`src/rtl/put_get_channel_pkg.sv`:
```
// Shared types for the put/get channel unit: instruction encodings,
// get-FSM states and default channel sizing.
package put_get_channel_pkg;

    // Major opcode that carries put/get instructions.
    localparam logic [6:0] CUSTOM_T = 7'b0001011;

    // fn3 encodings inside CUSTOM_T; 010..111 are reserved.
    typedef enum logic [2:0] {
        PUT_FN3 = 3'b000,
        GET_FN3 = 3'b001
    } put_get_arith_t;

    // Get-side FSM states.
    typedef enum logic [1:0] {
        IDLE = 2'd0,
        WAIT = 2'd1,
        WB   = 2'd2
    } channel_state_t;

    localparam int DEFAULT_CHANNEL_DEPTH = 8;
    localparam int CHANNEL_DATA_W        = 32;

    // True for any fn3 that is neither put nor get.
    function automatic logic is_reserved_fn3(input logic [2:0] fn3);
        return fn3[2:1] != 2'b00;
    endfunction

endpackage

```
`src/rtl/put_get_channel_fifo.sv`:
```
// channel_fifo: synchronous FIFO holding inbound link words until a get
// consumes them. Head word is visible combinationally; pointers wrap
// modulo DEPTH (DEPTH must be a power of two).
module channel_fifo
    import put_get_channel_pkg::*;
#(
    parameter int DEPTH = DEFAULT_CHANNEL_DEPTH,
    parameter int WIDTH = CHANNEL_DATA_W
) (
    input  logic             clk,
    input  logic             rst,
    input  logic             push,
    input  logic [WIDTH-1:0] push_data,
    input  logic             pop,
    output logic             full,
    output logic             empty,
    output logic [WIDTH-1:0] head
);

    localparam int AW = $clog2(DEPTH);
    localparam int CW = AW + 1;
    localparam logic [CW-1:0] DEPTH_C = CW'(DEPTH);

    logic [WIDTH-1:0] mem [DEPTH];
    logic [AW-1:0]    wr_ptr;
    logic [AW-1:0]    rd_ptr;
    logic [CW-1:0]    count;
    logic             do_push;
    logic             do_pop;

    // A push while full is only legal when a pop frees the slot that cycle.
    always_comb begin
        do_pop  = pop && !empty;
        do_push = push && (!full || do_pop);
    end

    assign full  = (count == DEPTH_C);
    assign empty = (count == '0);
    assign head  = mem[rd_ptr];

    // Pointer and occupancy bookkeeping.
    always_ff @(posedge clk or posedge rst) begin
        if (rst) begin
            wr_ptr <= '0;
            rd_ptr <= '0;
            count  <= '0;
        end else begin
            if (do_push) begin
                wr_ptr <= wr_ptr + 1'b1;
            end
            if (do_pop) begin
                rd_ptr <= rd_ptr + 1'b1;
            end
            case ({do_push, do_pop})
                2'b10:   count <= count + 1'b1;
                2'b01:   count <= count - 1'b1;
                default: count <= count;
            endcase
        end
    end

    // Storage array; contents are don't-care until written, so no reset.
    always_ff @(posedge clk) begin
        if (do_push) begin
            mem[wr_ptr] <= push_data;
        end
    end

endmodule

```
`src/rtl/put_get_channel.sv`:
```
// put_get_channel: execution unit for CUSTOM_T put/get. Puts drive a
// registered outbound link word; gets pop the inbound FIFO into a
// registered writeback slot, blocking in WAIT while the FIFO is empty.
//
// Handshakes: every channel (issue, wb, tx, rx) transfers on the cycle
// where its valid and ready are both high; valid never depends on ready
// of the same channel, and ready/ack seen while valid is low is ignored.
module put_get_channel
    import put_get_channel_pkg::*;
#(
    parameter int DEPTH = DEFAULT_CHANNEL_DEPTH,
    parameter int ID_W  = 3
) (
    input  logic            clk,
    input  logic            rst,
    input  logic            issue_valid,
    output logic            issue_ready,
    input  logic [2:0]      issue_fn3,
    input  logic [31:0]     issue_rs1,
    input  logic [ID_W-1:0] issue_id,
    output logic            wb_valid,
    input  logic            wb_ack,
    output logic [ID_W-1:0] wb_id,
    output logic [31:0]     wb_rd,
    output logic            tx_valid,
    input  logic            tx_ready,
    output logic [31:0]     tx_data,
    input  logic            rx_valid,
    output logic            rx_ready,
    input  logic [31:0]     rx_data,
    output logic            illegal_fn3
);

    channel_state_t  state_q;
    channel_state_t  state_d;

    logic            accept;
    logic            put_acc;
    logic            get_acc;
    logic            rsvd_acc;

    logic            fifo_push;
    logic            fifo_pop;
    logic            fifo_full;
    logic            fifo_empty;
    logic [31:0]     fifo_head;

    logic            tx_valid_q;
    logic [31:0]     tx_data_q;
    logic [31:0]     wb_rd_q;
    logic [ID_W-1:0] wb_id_q;
    logic            illegal_q;

    // Issue acceptance and decode of the accepted instruction.
    always_comb begin
        accept   = issue_valid && issue_ready;
        put_acc  = accept && (issue_fn3 == PUT_FN3);
        get_acc  = accept && (issue_fn3 == GET_FN3);
        rsvd_acc = accept && is_reserved_fn3(issue_fn3);
    end

    // Ready outputs are forced low while reset is held.
    assign issue_ready = !rst && (state_q == IDLE) && !tx_valid_q;
    assign rx_ready    = !rst && !fifo_full;
    assign fifo_push   = rx_valid && rx_ready;

    channel_fifo #(
        .DEPTH (DEPTH),
        .WIDTH (CHANNEL_DATA_W)
    ) u_fifo (
        .clk       (clk),
        .rst       (rst),
        .push      (fifo_push),
        .push_data (rx_data),
        .pop       (fifo_pop),
        .full      (fifo_full),
        .empty     (fifo_empty),
        .head      (fifo_head)
    );

    // Get FSM state register.
    always_ff @(posedge clk or posedge rst) begin
        if (rst) begin
            state_q <= IDLE;
        end else begin
            state_q <= state_d;
        end
    end

    // Get FSM next state and FIFO pop; the pop always coincides with
    // capture of the head word into the writeback slot.
    always_comb begin
        state_d  = state_q;
        fifo_pop = 1'b0;
        case (state_q)
            IDLE: begin
                if (get_acc) begin
                    if (!fifo_empty) begin
                        fifo_pop = 1'b1;
                        state_d  = WB;
                    end else begin
                        state_d  = WAIT;
                    end
                end
            end
            WAIT: begin
                if (!fifo_empty) begin
                    fifo_pop = 1'b1;
                    state_d  = WB;
                end
            end
            WB: begin
                if (wb_ack) begin
                    state_d = IDLE;
                end
            end
            default: state_d = IDLE;
        endcase
    end

    // Writeback slot: id latched at get acceptance, data at the pop.
    always_ff @(posedge clk or posedge rst) begin
        if (rst) begin
            wb_id_q <= '0;
            wb_rd_q <= '0;
        end else begin
            if (get_acc) begin
                wb_id_q <= issue_id;
            end
            if (fifo_pop) begin
                wb_rd_q <= fifo_head;
            end
        end
    end

    // Outbound link register: loaded by a put, cleared after the handshake.
    always_ff @(posedge clk or posedge rst) begin
        if (rst) begin
            tx_valid_q <= 1'b0;
            tx_data_q  <= '0;
        end else if (put_acc) begin
            tx_valid_q <= 1'b1;
            tx_data_q  <= issue_rs1;
        end else if (tx_valid_q && tx_ready) begin
            tx_valid_q <= 1'b0;
        end
    end

    // One-cycle flag for a reserved fn3 accepted on the previous cycle.
    always_ff @(posedge clk or posedge rst) begin
        if (rst) begin
            illegal_q <= 1'b0;
        end else begin
            illegal_q <= rsvd_acc;
        end
    end

    assign wb_valid    = (state_q == WB);
    assign wb_id       = wb_id_q;
    assign wb_rd       = wb_rd_q;
    assign tx_valid    = tx_valid_q;
    assign tx_data     = tx_data_q;
    assign illegal_fn3 = illegal_q;

endmodule

```
`config.mk`:
```
export PLATFORM = ihp-sg13g2
export DESIGN_NAME = put_get_channel
export DESIGN_NICKNAME = d
export VERILOG_FILES = /design/src/rtl/put_get_channel_pkg.sv /design/src/rtl/put_get_channel_fifo.sv /design/src/rtl/put_get_channel.sv
export SDC_FILE = /design/constraint.sdc
export NUM_CORES = 1
export LEC_CHECK = 0
export ABC_CLOCK_PERIOD_IN_PS = 4800
export BUFFER_PORTS_ARGS = -buffer_cell sg13g2_buf_2
export CAP_MARGIN = 0
export CORE_MARGIN = 24
export CORE_UTILIZATION = 60
export DETAILED_ROUTE_END_ITERATION = 10
export GPL_TIMING_DRIVEN = 0
export PLACE_DENSITY = 0.94
export SKIP_LAST_GASP = 1
export SYNTH_ARGS = -nofsm -noshare
export SYNTH_HDL_FRONTEND = slang
export SYNTH_HIERARCHICAL = 1
export SYNTH_SLANG_ARGS = --single-unit
```
`constraint.sdc`:
```
create_clock -name clk -period 4.8 [get_ports clk]
set_input_delay 0.24 -clock clk [delete_from_list [all_inputs] [get_ports clk]]
set_output_delay 0.24 -clock clk [all_outputs]
set_load 0.005 [all_outputs]
```
## After elaboration in Yosys (flattened, before gate mapping)

Memory sizes are Yosys's and may differ from the RTL's. A register that Yosys moved wholly into a read port is not among the register bits.
Index checks and enable logic that the tools add are counted.

- Bits of input ports: 76
- Memories kept: 1
- Word-level logic and storage cells: 58
- Output and inout bits: 72
- RAM bits: 256
- Bits in registers: 49

- Multiplexer cells: 13
- $add $sub $neg: 4
- Reduce and logical (&&, ||, !) cells: 23
- Eq/ne operators: 9

Memory list:

| name | depth | bits a word | rd ports | clocked after Yosys merged registers in | wr ports | RTL line | source |
|---|---|---|---|---|---|---|---|
| u_fifo.mem | 8 | 32 | 1 | 1 | 1 | put_get_channel_fifo.sv:24 | `logic [WIDTH-1:0] mem [DEPTH];` |

Operators with widths:

| operator | number |
|---|---|
| 1-bit logical AND | 11 |
| 2-bit 2-to-1 mux | 4 |
| 4-bit one-hot mux with 2 select lines | 1 |
| 3-bit by 1-bit adder with 3-bit output, second input constant | 2 |
| 1-bit 2-to-1 mux | 6 |
| 2-bit one-hot mux with 3 select lines | 1 |
| 2-bit nonzero test | 3 |
| 4-bit by 1-bit adder with 4-bit output, second input constant | 1 |
| 2-bit by 1-bit == test with 1-bit output, second input constant | 2 |
| 2-bit == test, second input constant | 2 |
| 4-bit == test, second input constant | 1 |
| 1-bit logical NOT | 4 |
| 4-bit logical NOT | 1 |
| 2-bit != test, second input constant | 2 |
| 4-bit by 1-bit subtractor with 4-bit output, second input constant | 1 |
| 3-bit by 1-bit == test with 1-bit output, second input constant | 1 |
| 3-bit logical NOT | 1 |
| 3-bit AND reduction | 1 |
| 2-bit logical NOT | 1 |
| 2-bit by 1-bit != test with 1-bit output, second input constant | 1 |
| 1-bit one-hot mux with 2 select lines | 1 |
| 1-bit logical OR | 1 |

## Logic depth before layout (Yosys ltp)

Gate-level depths: netlist (run 1).

- Depth after elaboration: 12
- Depth in mapped cells: 12
- Mapped depth without buffers: 8

## Cells and area by module

The synthesis (run 1) kept the hierarchy.

Modules (own cells, without submodules):

| module | seq. area each (um^2) | times used | cells each | area an instance (um^2) |
|---|---|---|---|---|
| channel_fifo | 13,031.0 | 1 | 764 | 22,377.0 |
| put_get_channel | 3,478.2 | 1 | 165 | 5,007.7 |

## Worst setup path before layout (run 1)

No wires, ideal clock.

- Kind: input -> register
- Start: in rst
- End: mem u_fifo/mem[1][0] (netlist name)
- Stages on the path: 11
- Arrival time: 1,863 ps
- Path buffers: 5
- Setup time: 122 ps
- Slack: 2,815 ps
- Required time: 4,678 ps
- Cell sequence: nor4_2 -> nand4_1 -> buf_4 -> a21oi_2 -> buf_8 -> buf_4 -> nor4_2 -> buf_8 -> nor4_2 -> buf_8 -> mux2_1

- Word-level cells in the longest chain between the ends: 12
- Elaborated cells between the ends (all ways): 14
- Classes of those cells: 4 x mux; 10 x reduce/logical

Ends and longest elaborated chain:

| what | RTL line | source |
|---|---|---|
| start, declared | put_get_channel.sv:15 | `input logic rst,` |
| 1-bit logical NOT (no line) | -- |  |
| 1-bit logical AND (2 in a row) | put_get_channel.sv:63 | `assign issue_ready = !rst && (state_q == IDLE) && !tx_valid_q;` |
| 1-bit logical AND | put_get_channel.sv:56 | `accept = issue_valid && issue_ready;` |
| 1-bit logical AND | put_get_channel.sv:58 | `get_acc = accept && (issue_fn3 == GET_FN3);` |
| 1-bit 2-to-1 mux | put_get_channel.sv:97 | `if (get_acc) begin` |
| 1-bit one-hot mux with 2 select lines | put_get_channel.sv:95 | `case (state_q)` |
| named net fifo_pop | put_get_channel.sv:43 | `logic fifo_pop;` |
| 1-bit logical AND | put_get_channel_fifo.sv:33 | `do_pop = pop && !empty;` |
| 1-bit logical OR | put_get_channel_fifo.sv:34 | `do_push = push && (!full \|\| do_pop);` |
| 1-bit logical AND | put_get_channel_fifo.sv:34 |  |
| 1-bit 2-to-1 mux | put_get_channel_fifo.sv:64 | `if (do_push) begin` |
| 1-bit 2-to-1 mux (implied by the code) | put_get_channel_fifo.sv:65 | `mem[wr_ptr] <= push_data;` |
| end, declared | put_get_channel_fifo.sv:24 |  |

The timed path passes the listed nets, and every way through them passes these cells.

## Final worst setup path (run 1)

- Start: reg state_q[0]
- End: mem u_fifo/mem[2][29] (netlist name)

- Word-level cells in the longest chain between the ends: 12
- Elaborated cells between the ends (all ways): 13
- Classes of those cells: 1 x eq/ne; 4 x mux; 8 x reduce/logical

Ends and longest elaborated chain:

| what | RTL line | source |
|---|---|---|
| start, declared | put_get_channel.sv:34 | `channel_state_t state_q;` |
| start signal, assigned | put_get_channel.sv:86 | `state_q <= state_d;` |
| 2-bit logical NOT | put_get_channel.sv:63, put_get_channel.sv:95 |  |
| 1-bit logical AND (2 in a row) | put_get_channel.sv:63 |  |
| 1-bit logical AND | put_get_channel.sv:56 |  |
| 1-bit logical AND | put_get_channel.sv:58 |  |
| 1-bit 2-to-1 mux | put_get_channel.sv:97 |  |
| 1-bit one-hot mux with 2 select lines (*) | put_get_channel.sv:95 |  |
| named net fifo_pop | put_get_channel.sv:43 |  |
| 1-bit logical AND (*) | put_get_channel_fifo.sv:33 |  |
| 1-bit logical OR (*) | put_get_channel_fifo.sv:34 |  |
| 1-bit logical AND (*) | put_get_channel_fifo.sv:34 |  |
| 1-bit 2-to-1 mux (*) | put_get_channel_fifo.sv:64 |  |
| 1-bit 2-to-1 mux (implied by the code) (*) | put_get_channel_fifo.sv:65 |  |

Mark *: on every way through the listed nets, which the timed path passes. The rest lies on a longest branch.

==> key figures, run 1 <==
STA
  – Setup TNS: 0 ps
  – Final period util: 58.8%
  – Clock Skew: 8.97 ps
  – Post-layout minimum cycle time: 2820 ps
  – Pin slew with the least headroom to its limit: 638 ps
  – Final hold vios: 0
  – Worst slew margin: 74.6%
  – Final Slew Violations: 0
  – RSZ-0062 raised after global routing: false
  – Max-fanout violation count: 0
  – Setup violations, final: 0
  – Maximum operating frequency: 355 MHz

Route
  – Pre-antenna DRT Iters: 4
  – Residual DRC: 0
  – WL Metal3: 22200 um
  – Aggregate routed wire length: 52000 um
  – Vias per inst: 6.18
  – Via count: 8787
  – Wire length on Metal4: 1520 um
  – WL/cell: 36.6 um
  – Wl on Metal2: 28200 um
  – Antenna viol nets, final: 0
  – DR iter-0 viols: 462

Logic synthesis
  – Yosys top cell area share: 60.3%
  – Dominant cell type by area after synthesis: dfrbpq_1
  – Register bit total from synthesis: 337
  – Synth warn: 4
  – Mapped Area: 27400 um2
  – Area contributors post-synth: dfrbpq_1 (60%), mux2_1 (23%), mux4_1 (8.9%)
  – Synth Instances: 929
  – Dominant synthesized flop cell: dfrbpq_1
  – Distinct cells, synth: 34
  – Syn avg cell area: 29.5 um2
  – Sequential area share after synthesis: 60.3%

Critical path
  – Worst EP required: 4990 ps
  – Setup CP Type: reg2reg
  – Worst endpoint data arrival time: 3010 ps
  – CP Max Fanout: 8
  – Crit-path cells: nor4_2, nand4_1, buf_4, a21oi_2, buf_8, buf_4, nor4_2, buf_8, buf_1, nor4_2, buf_8, buf_1, mux2_1
  – CP max stage cell: nor4_2
  – Worst Setup End Kind: register
  – Worst path max stage delay: 450 ps
  – Worst setup SP type: register

Floorplanning
  – Core area: 44400 um2
  – Chip Height: 262 um
  – I/O Pins: 148
  – Well Taps: 0
  – Initial core utilization: 61.7%
  – Die Footprint: 68500 um2
  – Row count: 55
  – Horiz. Die Dim: 262 um

Global routing
  – Largest net degree at the start of global routing: 9
  – Overall Global Routing Usage: 9.83%
  – Number of global-route vias before repair: 9597
  – GRT overflow: 0
  – First-pass GRT wire length: 76900 um
  – Initial antenna violation count: 0

Hold path
  – Worst hold path type: in2reg

Layout
  – Area Growth Syn to Fin: 21.1%
  – Share of cells above drive strength 1: 16.7%
  – Inserted Diodes: 0
  – Final core utilization: 74.7%
  – Post-Layout Cell Count: 1421
  – Final net count: 1492

Placement
  – Dpl cells: 1362
  – Port Buf Inserts: 115
  – Routability cong.: 0.608
  – Post-DP HPWL: 38200 um

Clocking
  – Clock net sink count: 337
  – CTS tree: done
  – Worst-Skew Late Latency: 320 ps
  – Clock Pin Slew Worst Setup and Hold Paths: 30 ps
  – CTS Buf Count: 52
  – CTS H-Tree Depth: 3
  – Post CTS Setup Buffer Count: 0
  – Hold Buf Count CTS: 0
  – CTS Buffer Depth: 3
  – CTS root buf: buf_8
  – PostCTS Resize Cnt: 0

Outcome
  – Status: completed

Pwr
  – Cell leakage power: 1.00 uW
  – P per Cell Area: 332 nW/um2
  – Final Total Pwr: 11000 uW
  – Maximum vdd drop: 5.29 mV

Job
  – Maxcap violations: 0
logic make-up after synthesis:
logic type             share of synthesized area, %
XOR/XNOR                                      0.265
AND/OR/NAND/NOR                                2.13
flip-flops                                     60.3
buffers and inverters                          4.28
AO/OA/AOI/OAI                                 0.411
other                                        0.0265
multiplexers                                   32.6
cell usage after synthesis (2+ instances only):
cell,n
mux2_1,350
dfrbpq_1,337
mux4_1,64
buf_1,50
buf_4,17
buf_8,14
buf_2,12
nand2b_1,9
mux2_2,7
nor2_1,7
inv_1,6
nand2_1,6
nand3_1,5
nor2b_1,5
nor4_2,5
o21ai_1,5
nor3_2,4
a21oi_1,3
xnor2_1,3
buf_16,2
nand4_1,2
nor3_1,2
or4_1,2
xor2_1,2
registers in the layout, summed over array words and instances (netlist names):
| register | count |
|---|---|
| u_fifo/mem | 256 |
| tx_valid | 1 |
| u_fifo/rd_ptr | 3 |
| wb_rd | 32 |
| wb_id | 3 |
| illegal_fn3 | 1 |
| tx_data | 32 |
| u_fifo/wr_ptr | 3 |
| state_q | 2 |
| u_fifo/count | 4 |
layer usage:
metal   vias up  share of wire, %  global-route usage [%]
Metal5        -                 0                       0
Metal4        0               2.9                  0.0755
Metal3      144                43                    15.0
Metal2     4180                54                    25.3
Metal1     4463                 -                       -
placed cells by master (no fill, tap or decap), types with 3 or more instances in the layout:
| cell type | count |
|---|---|
| mux2_1 | 350 |
| dfrbpq_1 | 337 |
| tiehi | 256 |
| buf_2 | 127 |
| buf_1 | 113 |
| mux4_1 | 64 |
| buf_16 | 51 |
| buf_8 | 23 |
| buf_4 | 17 |
| nand2b_1 | 9 |
| nor2_1 | 7 |
| mux2_2 | 7 |
| inv_1 | 7 |
| nand2_1 | 6 |
| nor4_2 | 5 |
| nor2b_1 | 5 |
| o21ai_1 | 5 |
| nand3_1 | 5 |
| nor3_2 | 4 |
| a21oi_1 | 3 |
| xnor2_1 | 3 |
worst max-delay path: cells and delay by family (launching register included):
family	cells	cell delay (ps)
and+or+nand+nor	4	870
DFF	1	200
muxes	1	230
buffers and inverters	7	1110
AOI/OAI and AO/OA	1	270
final cells by class:
class / count / area [um2]
Tie cell: 256 / 1860
Timing Repair Buffer: 178 / 1500
Sequential cell: 337 / 16500
Clock buffer: 58 / 2430
Fill cell: 1553 / 11200
Inverter: 6 / 32.7
Multi-Input combinational cell: 490 / 9700
Buffer: 95 / 1140
Clock inverter: 1 / 5.44
worst paths after layout:
kind	start	end	slack, ps	cells after the start
worst max-delay path	state_q[0]	u_fifo/mem[2][29]	1980	13
worst min-delay path	tx_ready	tx_valid	50	2
worst max register to register	state_q[0]	u_fifo/mem[2][29]	1980	13
worst min register to register	u_fifo/mem[7][12]	u_fifo/mem[7][12]	310	1
max in group asynchronous	rst	tx_data[0]	3440	6
min in group asynchronous	rst	u_fifo/count[3]	220	2
through the flow:
step / hold WS, ps / cell area [um2] / setup WS [ps]
6_report: 54.9 / 33200 / 1980
5_1_grt: 23.6 / 33200 / 1760
4_1_cts: 28.0 / 33200 / 1950
3_5_place_dp: 309 / 30700 / 1890
3_3_place_gp: 308 / 30300 / 2250
2_1_floorplan: 295 / 29200 / 2810
report_power, final:
part | internal (uW) | total (uW) | switching (uW)
Sequential | 5550 | 6010 | 459
Clock | 1610 | 2430 | 819
Combinational | 1650 | 2570 | 923
Total | 8810 | 11000 | 2200
Power figures use the tool's default switching activity.
==> run 2: changes to the inputs <==
--- a/config.mk
+++ b/config.mk
@@ -5,14 +5,14 @@
 export SDC_FILE = /design/constraint.sdc
 export NUM_CORES = 1
 export LEC_CHECK = 0
-export ABC_CLOCK_PERIOD_IN_PS = 4800
+export ABC_CLOCK_PERIOD_IN_PS = 2900
 export BUFFER_PORTS_ARGS = -buffer_cell sg13g2_buf_2
 export CAP_MARGIN = 0
 export CORE_MARGIN = 24
-export CORE_UTILIZATION = 60
+export CORE_UTILIZATION = 59
 export DETAILED_ROUTE_END_ITERATION = 10
 export GPL_TIMING_DRIVEN = 0
-export PLACE_DENSITY = 0.94
+export PLACE_DENSITY = 0.93
 export SKIP_LAST_GASP = 1
 export SYNTH_ARGS = -nofsm -noshare
 export SYNTH_HDL_FRONTEND = slang
==> constraint.sdc (replaced) <==
create_clock -name clk -period 2.9 [get_ports clk]
set_input_delay 0.145 -clock clk [delete_from_list [all_inputs] [get_ports clk]]
set_output_delay 0.145 -clock clk [all_outputs]
set_load 0.005 [all_outputs]
==> run 2 against run 1 <==
  * Total power rose by 66%
  * Setup slack lost 1900 ps
  * Critical path depth did not move
  * Register-to-register slack got worse by 1900 ps
  * Cell count grew 1.3%
  * Combinational power is 67% higher
  * Routed wire length grew 1.4%
  * Critical endpoint is now u_fifo/mem[4][22]
  * Largest cell class unchanged
  * Largest power group unchanged
  * Highest routed layer unchanged
==> key figures, run 2 (same netlist as run 1, synthesis figures left out) <==
Global routing
  – Metal4 Use GR: 0.400% (+0.32 points)
  – Most Crowded Layer GR: Metal2
  – Number of global-route vias before repair: 9628 (+0.32%)
  – GRT overflow: 0 (unchanged)
  – GRT Metal3 Usage: 14.4% (-0.56 points)
  – Initial antenna violation count: 0 (unchanged)
  – Overall Global Routing Usage: 9.77% (-0.062 points)
  – First-pass GRT wire length: 77200 um (+0.47%)
  – Largest net degree at the start of global routing: 9 (unchanged)
  – Grt Metal2 use: 25.5% (+0.12 points)

Floorplanning
  – Horiz. Die Dim: 263 um (+0.69%)
  – Chip Height: 263 um (+0.69%)
  – Initial core utilization: 60.2% (-1.5 points)
  – I/O Pins: 148 (unchanged)
  – Die Footprint: 69400 um2 (+1.4%)
  – Row count: 56 (+1.8%)
  – Core area: 45500 um2 (+2.5%)
  – Well Taps: 0 (unchanged)

Route
  – Pre-antenna DRT Iters: 4 (unchanged)
  – Vias per inst: 6.14 (-0.76%)
  – Antenna viol nets, final: 0 (unchanged)
  – Residual DRC: 0 (unchanged)
  – DR iter-0 viols: 462 (unchanged)
  – Wire length on Metal4: 1570 um (+3.0%)
  – WL/cell: 36.6 um (+0.11%)
  – Via count: 8837 (+0.57%)
  – Wl on Metal2: 29400 um (+4.1%)
  – Aggregate routed wire length: 52700 um (+1.4%)
  – WL Metal3: 21800 um (-2.0%)

Clocking
  – CTS Buf Count: 52 (unchanged)
  – CTS tree: done
  – Worst-Skew Late Latency: 320 ps (about the same)
  – Clock Pin Slew Worst Setup and Hold Paths: 30 ps (about the same)
  – CTS root buf: buf_8
  – Clock net sink count: 337 (unchanged)
  – CTS H-Tree Depth: 3 (unchanged)
  – CTS Buffer Depth: 3 (unchanged)

Critical path
  – Reg2reg start: u_fifo/count[1]
  – Worst EP required: 3090 ps (-1900 ps)
  – Worst path max stage delay: 410 ps (-40 ps)
  – Worst setup SP type: register
  – Worst reg2reg path depth: 13 (unchanged)
  – Setup CP Type: reg2reg
  – Crit-path cells: buf_8, buf_1, nor4_1, a21oi_2, buf_8, buf_4, nor4_2, buf_8, buf_1, nor3_2, buf_4, buf_1, mux2_1
  – CP max stage cell: nor4_1
  – R2r endpoint: u_fifo/mem[4][22]
  – Worst Setup End Kind: register
  – CP Max Fanout: 8 (unchanged)
  – R2R setup slack: 90 ps (-1890 ps)
  – Worst endpoint data arrival time: 3000 ps (about the same)

STA
  – Pin slew with the least headroom to its limit: 542 ps (-95.6 ps)
  – Final Slew Violations: 0 (unchanged)
  – Clock Skew: 7.87 ps (-1.10 ps)
  – Maximum operating frequency: 356 MHz (+0.47%)
  – Final period util: 96.8% (+38 points)
  – Max-fanout violation count: 0 (unchanged)
  – Post-layout minimum cycle time: 2810 ps (-13.2 ps)
  – Setup TNS: 0 ps (unchanged)
  – Setup violations, final: 0 (unchanged)
  – Final hold vios: 0 (unchanged)
  – Worst slew margin: 78.4% (+3.8 points)

Hold path
  – Worst hold path stage count: 2 (unchanged)
  – Hold_sp: issue_rs1[6]
  – Worst hold path type: in2reg
  – Hold Path Sink: tx_data[6]

Layout
  – Most common cell after layout, fill and taps aside: mux2_1
  – Final core utilization: 73.5% (-1.2 points)
  – Commonest non-fill, non-tap cells in the layout: mux2_1 (350), dfrbpq_1 (337), tiehi (256)
  – Final net count: 1511 (+1.3%)
  – Inserted Diodes: 0 (unchanged)
  – Register area: 16500 um2 (unchanged)
  – Area Growth Syn to Fin: 22.2%
  – Fillers: 1590 (+2.4%)
  – Footprint of the multi-input gates: 9700 um2 (unchanged)
  – Top reg by flops: u_fifo/mem
  – Share of cells above drive strength 1: 16.7% (-0.082 points)
  – Largest register FFs: 256 (unchanged)

Pwr
  – P per Cell Area: 546 nW/um2 (+64%)
  – Maximum vdd drop: 8.38 mV (+58%)
  – Final Total Pwr: 18300 uW (+66%)
  – Cell leakage power: 1.07 uW (+6.6%)

Placement
  – Post-DP HPWL: 38000 um (-0.57%)
  – Routability cong.: 0.586 (-3.6%)
  – Port Buf Inserts: 115 (unchanged)

Outcome
  – Status: completed

Job
  – Maxcap violations: 0 (unchanged)
## run 2: changes by cell type in the layout (fill, tap and decap cells not counted)
cell	previous run	this run
buf_8	23	25
buf_1	113	116
dlygate4sd3_1	0	14
## run 2: cell type report
cell class                      instances  share of cell area, %
Clock buffer                           58                   7.27
Sequential cell                       337                   49.3
Clock inverter                          1                 0.0163
Buffer                                 95                   3.40
Timing Repair Buffer                  197                   5.37
Multi-Input combinational cell        490                   29.0
Tie cell                              256                   5.55
Inverter                                6                 0.0976
## run 2: what timing repair did
| item | in CTS | in global routing |
|---|---|---|
| gates resized for setup | 0 | 0 |
| setup endpoints to repair | 0 | 48 |
| hold buffers | 8 | 6 |
| setup buffers | 0 | 4 |
| hold endpoints to repair | 8 | 6 |
## run 2: layer usage
| layer | vias to the layer above | share of wire, % |
|---|---|---|
| Metal4 | 0 | 3.0 |
| Metal1 | 4513 | - |
| Metal2 | 4168 | 56 |
| Metal3 | 156 | 41 |
| Metal5 | - | 0 |
## run 2: worst max-delay path: cells and delay by family, from the launching register on
family | cells | cell delay, ps
buf+inv | 8 | 1180
compound gates | 1 | 300
mux | 1 | 200
flops | 1 | 190
simple gates | 3 | 830
## run 2: through the flow
| stage | instances | setup slack (ps) | cell area (um2) | hold WS (ps) |
|---|---|---|---|---|
| after CTS | 1430 | 67.4 | 33300 | 0.720 |
| after global placement | 1299 | 401 | 30300 | 282 |
| final | 1440 | 92.8 | 33500 | 32.1 |
| after floorplan | 1184 | 945 | 29200 | 219 |
| after detailed placement | 1363 | 84.4 | 30700 | 281 |
| after global routing | 1440 | -0.428 | 33500 | 1.39 |
## run 2: worst max path at each step
| stage | cells after the start | to | from |
|---|---|---|---|
| after global placement | 12 | u_fifo/mem[1][7] | rst |
| after global routing | 13 | u_fifo/mem[4][22] | u_fifo/count[1] |
| after floorplan | 11 | u_fifo/mem[1][0] | state_q[0] |
| final | 13 | u_fifo/mem[4][22] | u_fifo/count[1] |
| after detailed placement | 14 | u_fifo/mem[2][30] | rst |
| after CTS | 13 | u_fifo/mem[2][29] | state_q[0] |
## run 2: where the power goes
| group | switching (uW) | internal [uW] |
|---|---|---|
| clock network | 1340 | 2670 |
| registers | 790 | 9180 |
| logic | 1540 | 2740 |
==> run 3: changes to the inputs <==
--- a/config.mk
+++ b/config.mk
@@ -8,11 +8,13 @@
 export ABC_CLOCK_PERIOD_IN_PS = 2900
 export BUFFER_PORTS_ARGS = -buffer_cell sg13g2_buf_2
 export CAP_MARGIN = 0
+export CELL_PAD_IN_SITES_DETAIL_PLACEMENT = 1
+export CELL_PAD_IN_SITES_GLOBAL_PLACEMENT = 1
 export CORE_MARGIN = 24
-export CORE_UTILIZATION = 59
+export CORE_UTILIZATION = 51
 export DETAILED_ROUTE_END_ITERATION = 10
 export GPL_TIMING_DRIVEN = 0
-export PLACE_DENSITY = 0.93
+export PLACE_DENSITY = 0.92
 export SKIP_LAST_GASP = 1
 export SYNTH_ARGS = -nofsm -noshare
 export SYNTH_HDL_FRONTEND = slang
==> run 3 against run 2 <==
  * Register-to-register slack gained 330 ps
  * Cell count is 1.3% higher
  * Sequential cell count did not move
  * Sequential share of layout area fell by 0.45 points
  * Global-route usage decreased by 0.32 points
  * Critical path depth unchanged
  * Core utilization shrank 9.2 points
  * Cell area up 0.91%
  * Clock power up 2%
  * Critical endpoint is now u_fifo/mem[7][26]
  * Highest routed layer unchanged
==> key figures, run 3 (same netlist as run 1, synthesis figures left out) <==
STA
  – Slack of the critical path: 422 ps (+329 ps)
  – Worst slew margin: 78.9% (+0.58 points)
  – Worst hold slack: 29.6 ps (-2.47 ps)
  – Final Slew Violations: 0 (unchanged)
  – Final hold vios: 0 (unchanged)
  – RSZ-0062 raised after global routing: false
  – Maximum operating frequency: 404 MHz (+13%)
  – Setup TNS: 0 ps (unchanged)
  – Post-layout minimum cycle time: 2480 ps (-329 ps)
  – Final period util: 85.5% (-11 points)
  – Clock Skew: 8.80 ps (+0.932 ps)
  – Max-fanout violation count: 0 (unchanged)
  – Setup violations, final: 0 (unchanged)
  – Pin slew with the least headroom to its limit: 528 ps (-14.5 ps)

Placement
  – Port Buf Inserts: 115 (unchanged)
  – Post-DP HPWL: 40900 um (+7.7%)
  – Routability cong.: 0.551 (-5.9%)
  – Worst slack at placement: -5.03 ps (-89.4 ps)

Pwr
  – Final Total Pwr: 18400 uW (+0.80%)
  – Cell leakage power: 1.31 uW (+23%)
  – P per Cell Area: 545 nW/um2 (-0.11%)
  – Maximum vdd drop: 4.27 mV (-49%)

Floorplanning
  – Initial core utilization: 52.2% (-8.0 points)
  – Chip Height: 280 um (+6.2%)
  – Row count: 60 (+7.1%)
  – Core area: 52500 um2 (+15%)
  – Well Taps: 0 (unchanged)
  – Horiz. Die Dim: 280 um (+6.2%)
  – I/O Pins: 148 (unchanged)
  – Die Footprint: 78200 um2 (+13%)

Layout
  – Final core utilization: 64.4% (-9.2 points)
  – Fillers: 2725 (+71%)
  – Area Growth Syn to Fin: 23.3%
  – Commonest non-fill, non-tap cells in the layout: mux2_1 (350), dfrbpq_1 (337), tiehi (256)
  – Largest register FFs: 256 (unchanged)
  – Inserted Diodes: 0 (unchanged)
  – Final net count: 1529 (+1.2%)
  – Share of cells above drive strength 1: 16.5% (-0.14 points)
  – Most common cell after layout, fill and taps aside: mux2_1
  – Top reg by flops: u_fifo/mem
  – Footprint of the multi-input gates: 9710 um2 (+0.11%)
  – Register area: 16500 um2 (unchanged)

Critical path
  – Worst Setup End Kind: register
  – Crit-path most repeated cell: buf_4
  – Worst reg2reg path depth: 13 (unchanged)
  – Crit. path cell count: 13 (unchanged)
  – Worst EP required: 3100 ps (about the same)
  – Setup CP Type: reg2reg
  – Worst setup SP type: register
  – Worst endpoint data arrival time: 2680 ps (-320 ps)
  – Crit. Startpoint: state_q[1]
  – CP top delay family: buffers and inverters
  – Crit-path cells: nor4_2, nand4_1, buf_4, a21oi_2, buf_8, buf_4, nor4_2, buf_8, buf_1, nor3_2, buf_4, buf_1, mux2_1
  – Worst path max stage delay: 310 ps (-100 ps)
  – CP Max Fanout: 8 (unchanged)
  – Reg2reg start: state_q[1]
  – WP buf/inv: 7 (-1)
  – CP max stage cell: nor3_2

Job
  – Maxcap violations: 0 (unchanged)

Clocking
  – Worst-Skew Late Latency: 330 ps (about the same)
  – CTS H-Tree Depth: 3 (unchanged)
  – Clock net sink count: 337 (unchanged)
  – CTS tree: done
  – CTS root buf: buf_8
  – CTS Buffer Depth: 3 (unchanged)
  – Clock Pin Slew Worst Setup and Hold Paths: 30 ps (about the same)
  – CTS Buf Count: 52 (unchanged)

Global routing
  – Metal4 Use GR: 0.0662% (-0.33 points)
  – Number of global-route vias before repair: 10100 (+4.8%)
  – GRT Metal3 Usage: 14.5% (+0.049 points)
  – Initial antenna violation count: 0 (unchanged)
  – GRT overflow: 0 (unchanged)
  – Largest net degree at the start of global routing: 9 (unchanged)
  – Most Crowded Layer GR: Metal2
  – Grt Metal2 use: 24.3% (-1.2 points)
  – Overall Global Routing Usage: 9.45% (-0.32 points)
  – First-pass GRT wire length: 83800 um (+8.4%)

Route
  – Via count: 9045 (+2.4%)
  – Vias per inst: 6.20 (+1.1%)
  – Pre-antenna DRT Iters: 4 (unchanged)
  – WL/cell: 40.0 um (+9.3%)
  – Aggregate routed wire length: 58300 um (+11%)
  – DR iter-0 viols: 412 (-11%)
  – Residual DRC: 0 (unchanged)
  – Antenna viol nets, final: 0 (unchanged)

Hold path
  – Hold_sp: wb_ack
  – Worst hold path stage count: 3 (+1)
  – Worst hold path type: in2reg

Outcome
  – Status: completed
-- run 3: cell types whose count changed in the layout (fill, tap and decap cells not counted) --
cell and change:
dlygate4sd3_1 +18, nor4_1 -1, nor4_2 +1
-- run 3: worst paths after layout --
kind                       slack [ps]           endpoint
max                               420  u_fifo/mem[7][26]
min                                30         state_q[1]
max reg2reg                       420  u_fifo/mem[7][26]
min reg2reg                       310           wb_rd[7]
max in group asynchronous        1940        tx_data[27]
min in group asynchronous         120   u_fifo/wr_ptr[0]
-- run 3: layer usage --
metal   vias to the layer above  routed length, um
Metal5                        -                  0
Metal2                     4411              33000
Metal1                     4538                  -
Metal3                       96              24500
Metal4                        0                727
-- run 3: repair_timing --
| action | CTS | global route |
|---|---|---|
| gates resized for setup | 0 | 1 |
| setup buffers | 3 | 1 |
| setup endpoints to repair | 33 | 96 |
| pin swaps | 2 | 1 |
| hold buffers | 17 | 15 |
| cloned | 0 | 0 |
| endpoints found under the hold margin | 17 | 15 |
-- run 3: tightest hold or removal path, stage by stage --
cell      delay [ps]
buf_2             50
nand2b_1          60
nand2b_1          50
-- run 3: cell type report --
class                      instances  area share, %
sequential                       337           48.9
multi-input combinational        490           28.7
clock buffer                      58           7.21
timing repair buffer             215           6.19
tie                              256           5.50
buffer                            95           3.37
inverter                           6         0.0967
clock inverter                     1         0.0161
-- run 3: metrics by stage --
step	instance area (um2)	std cells
5_1_grt	33800	1458
2_1_floorplan	29200	1184
4_1_cts	33500	1442
3_3_place_gp	30300	1299
3_5_place_dp	30700	1363
6_report	33800	1458
-- run 3: report_power, final --
part / internal [uW] / switching (uW)
Clock: 2670 / 1410
Sequential: 9180 / 786
Combinational: 2750 / 1610
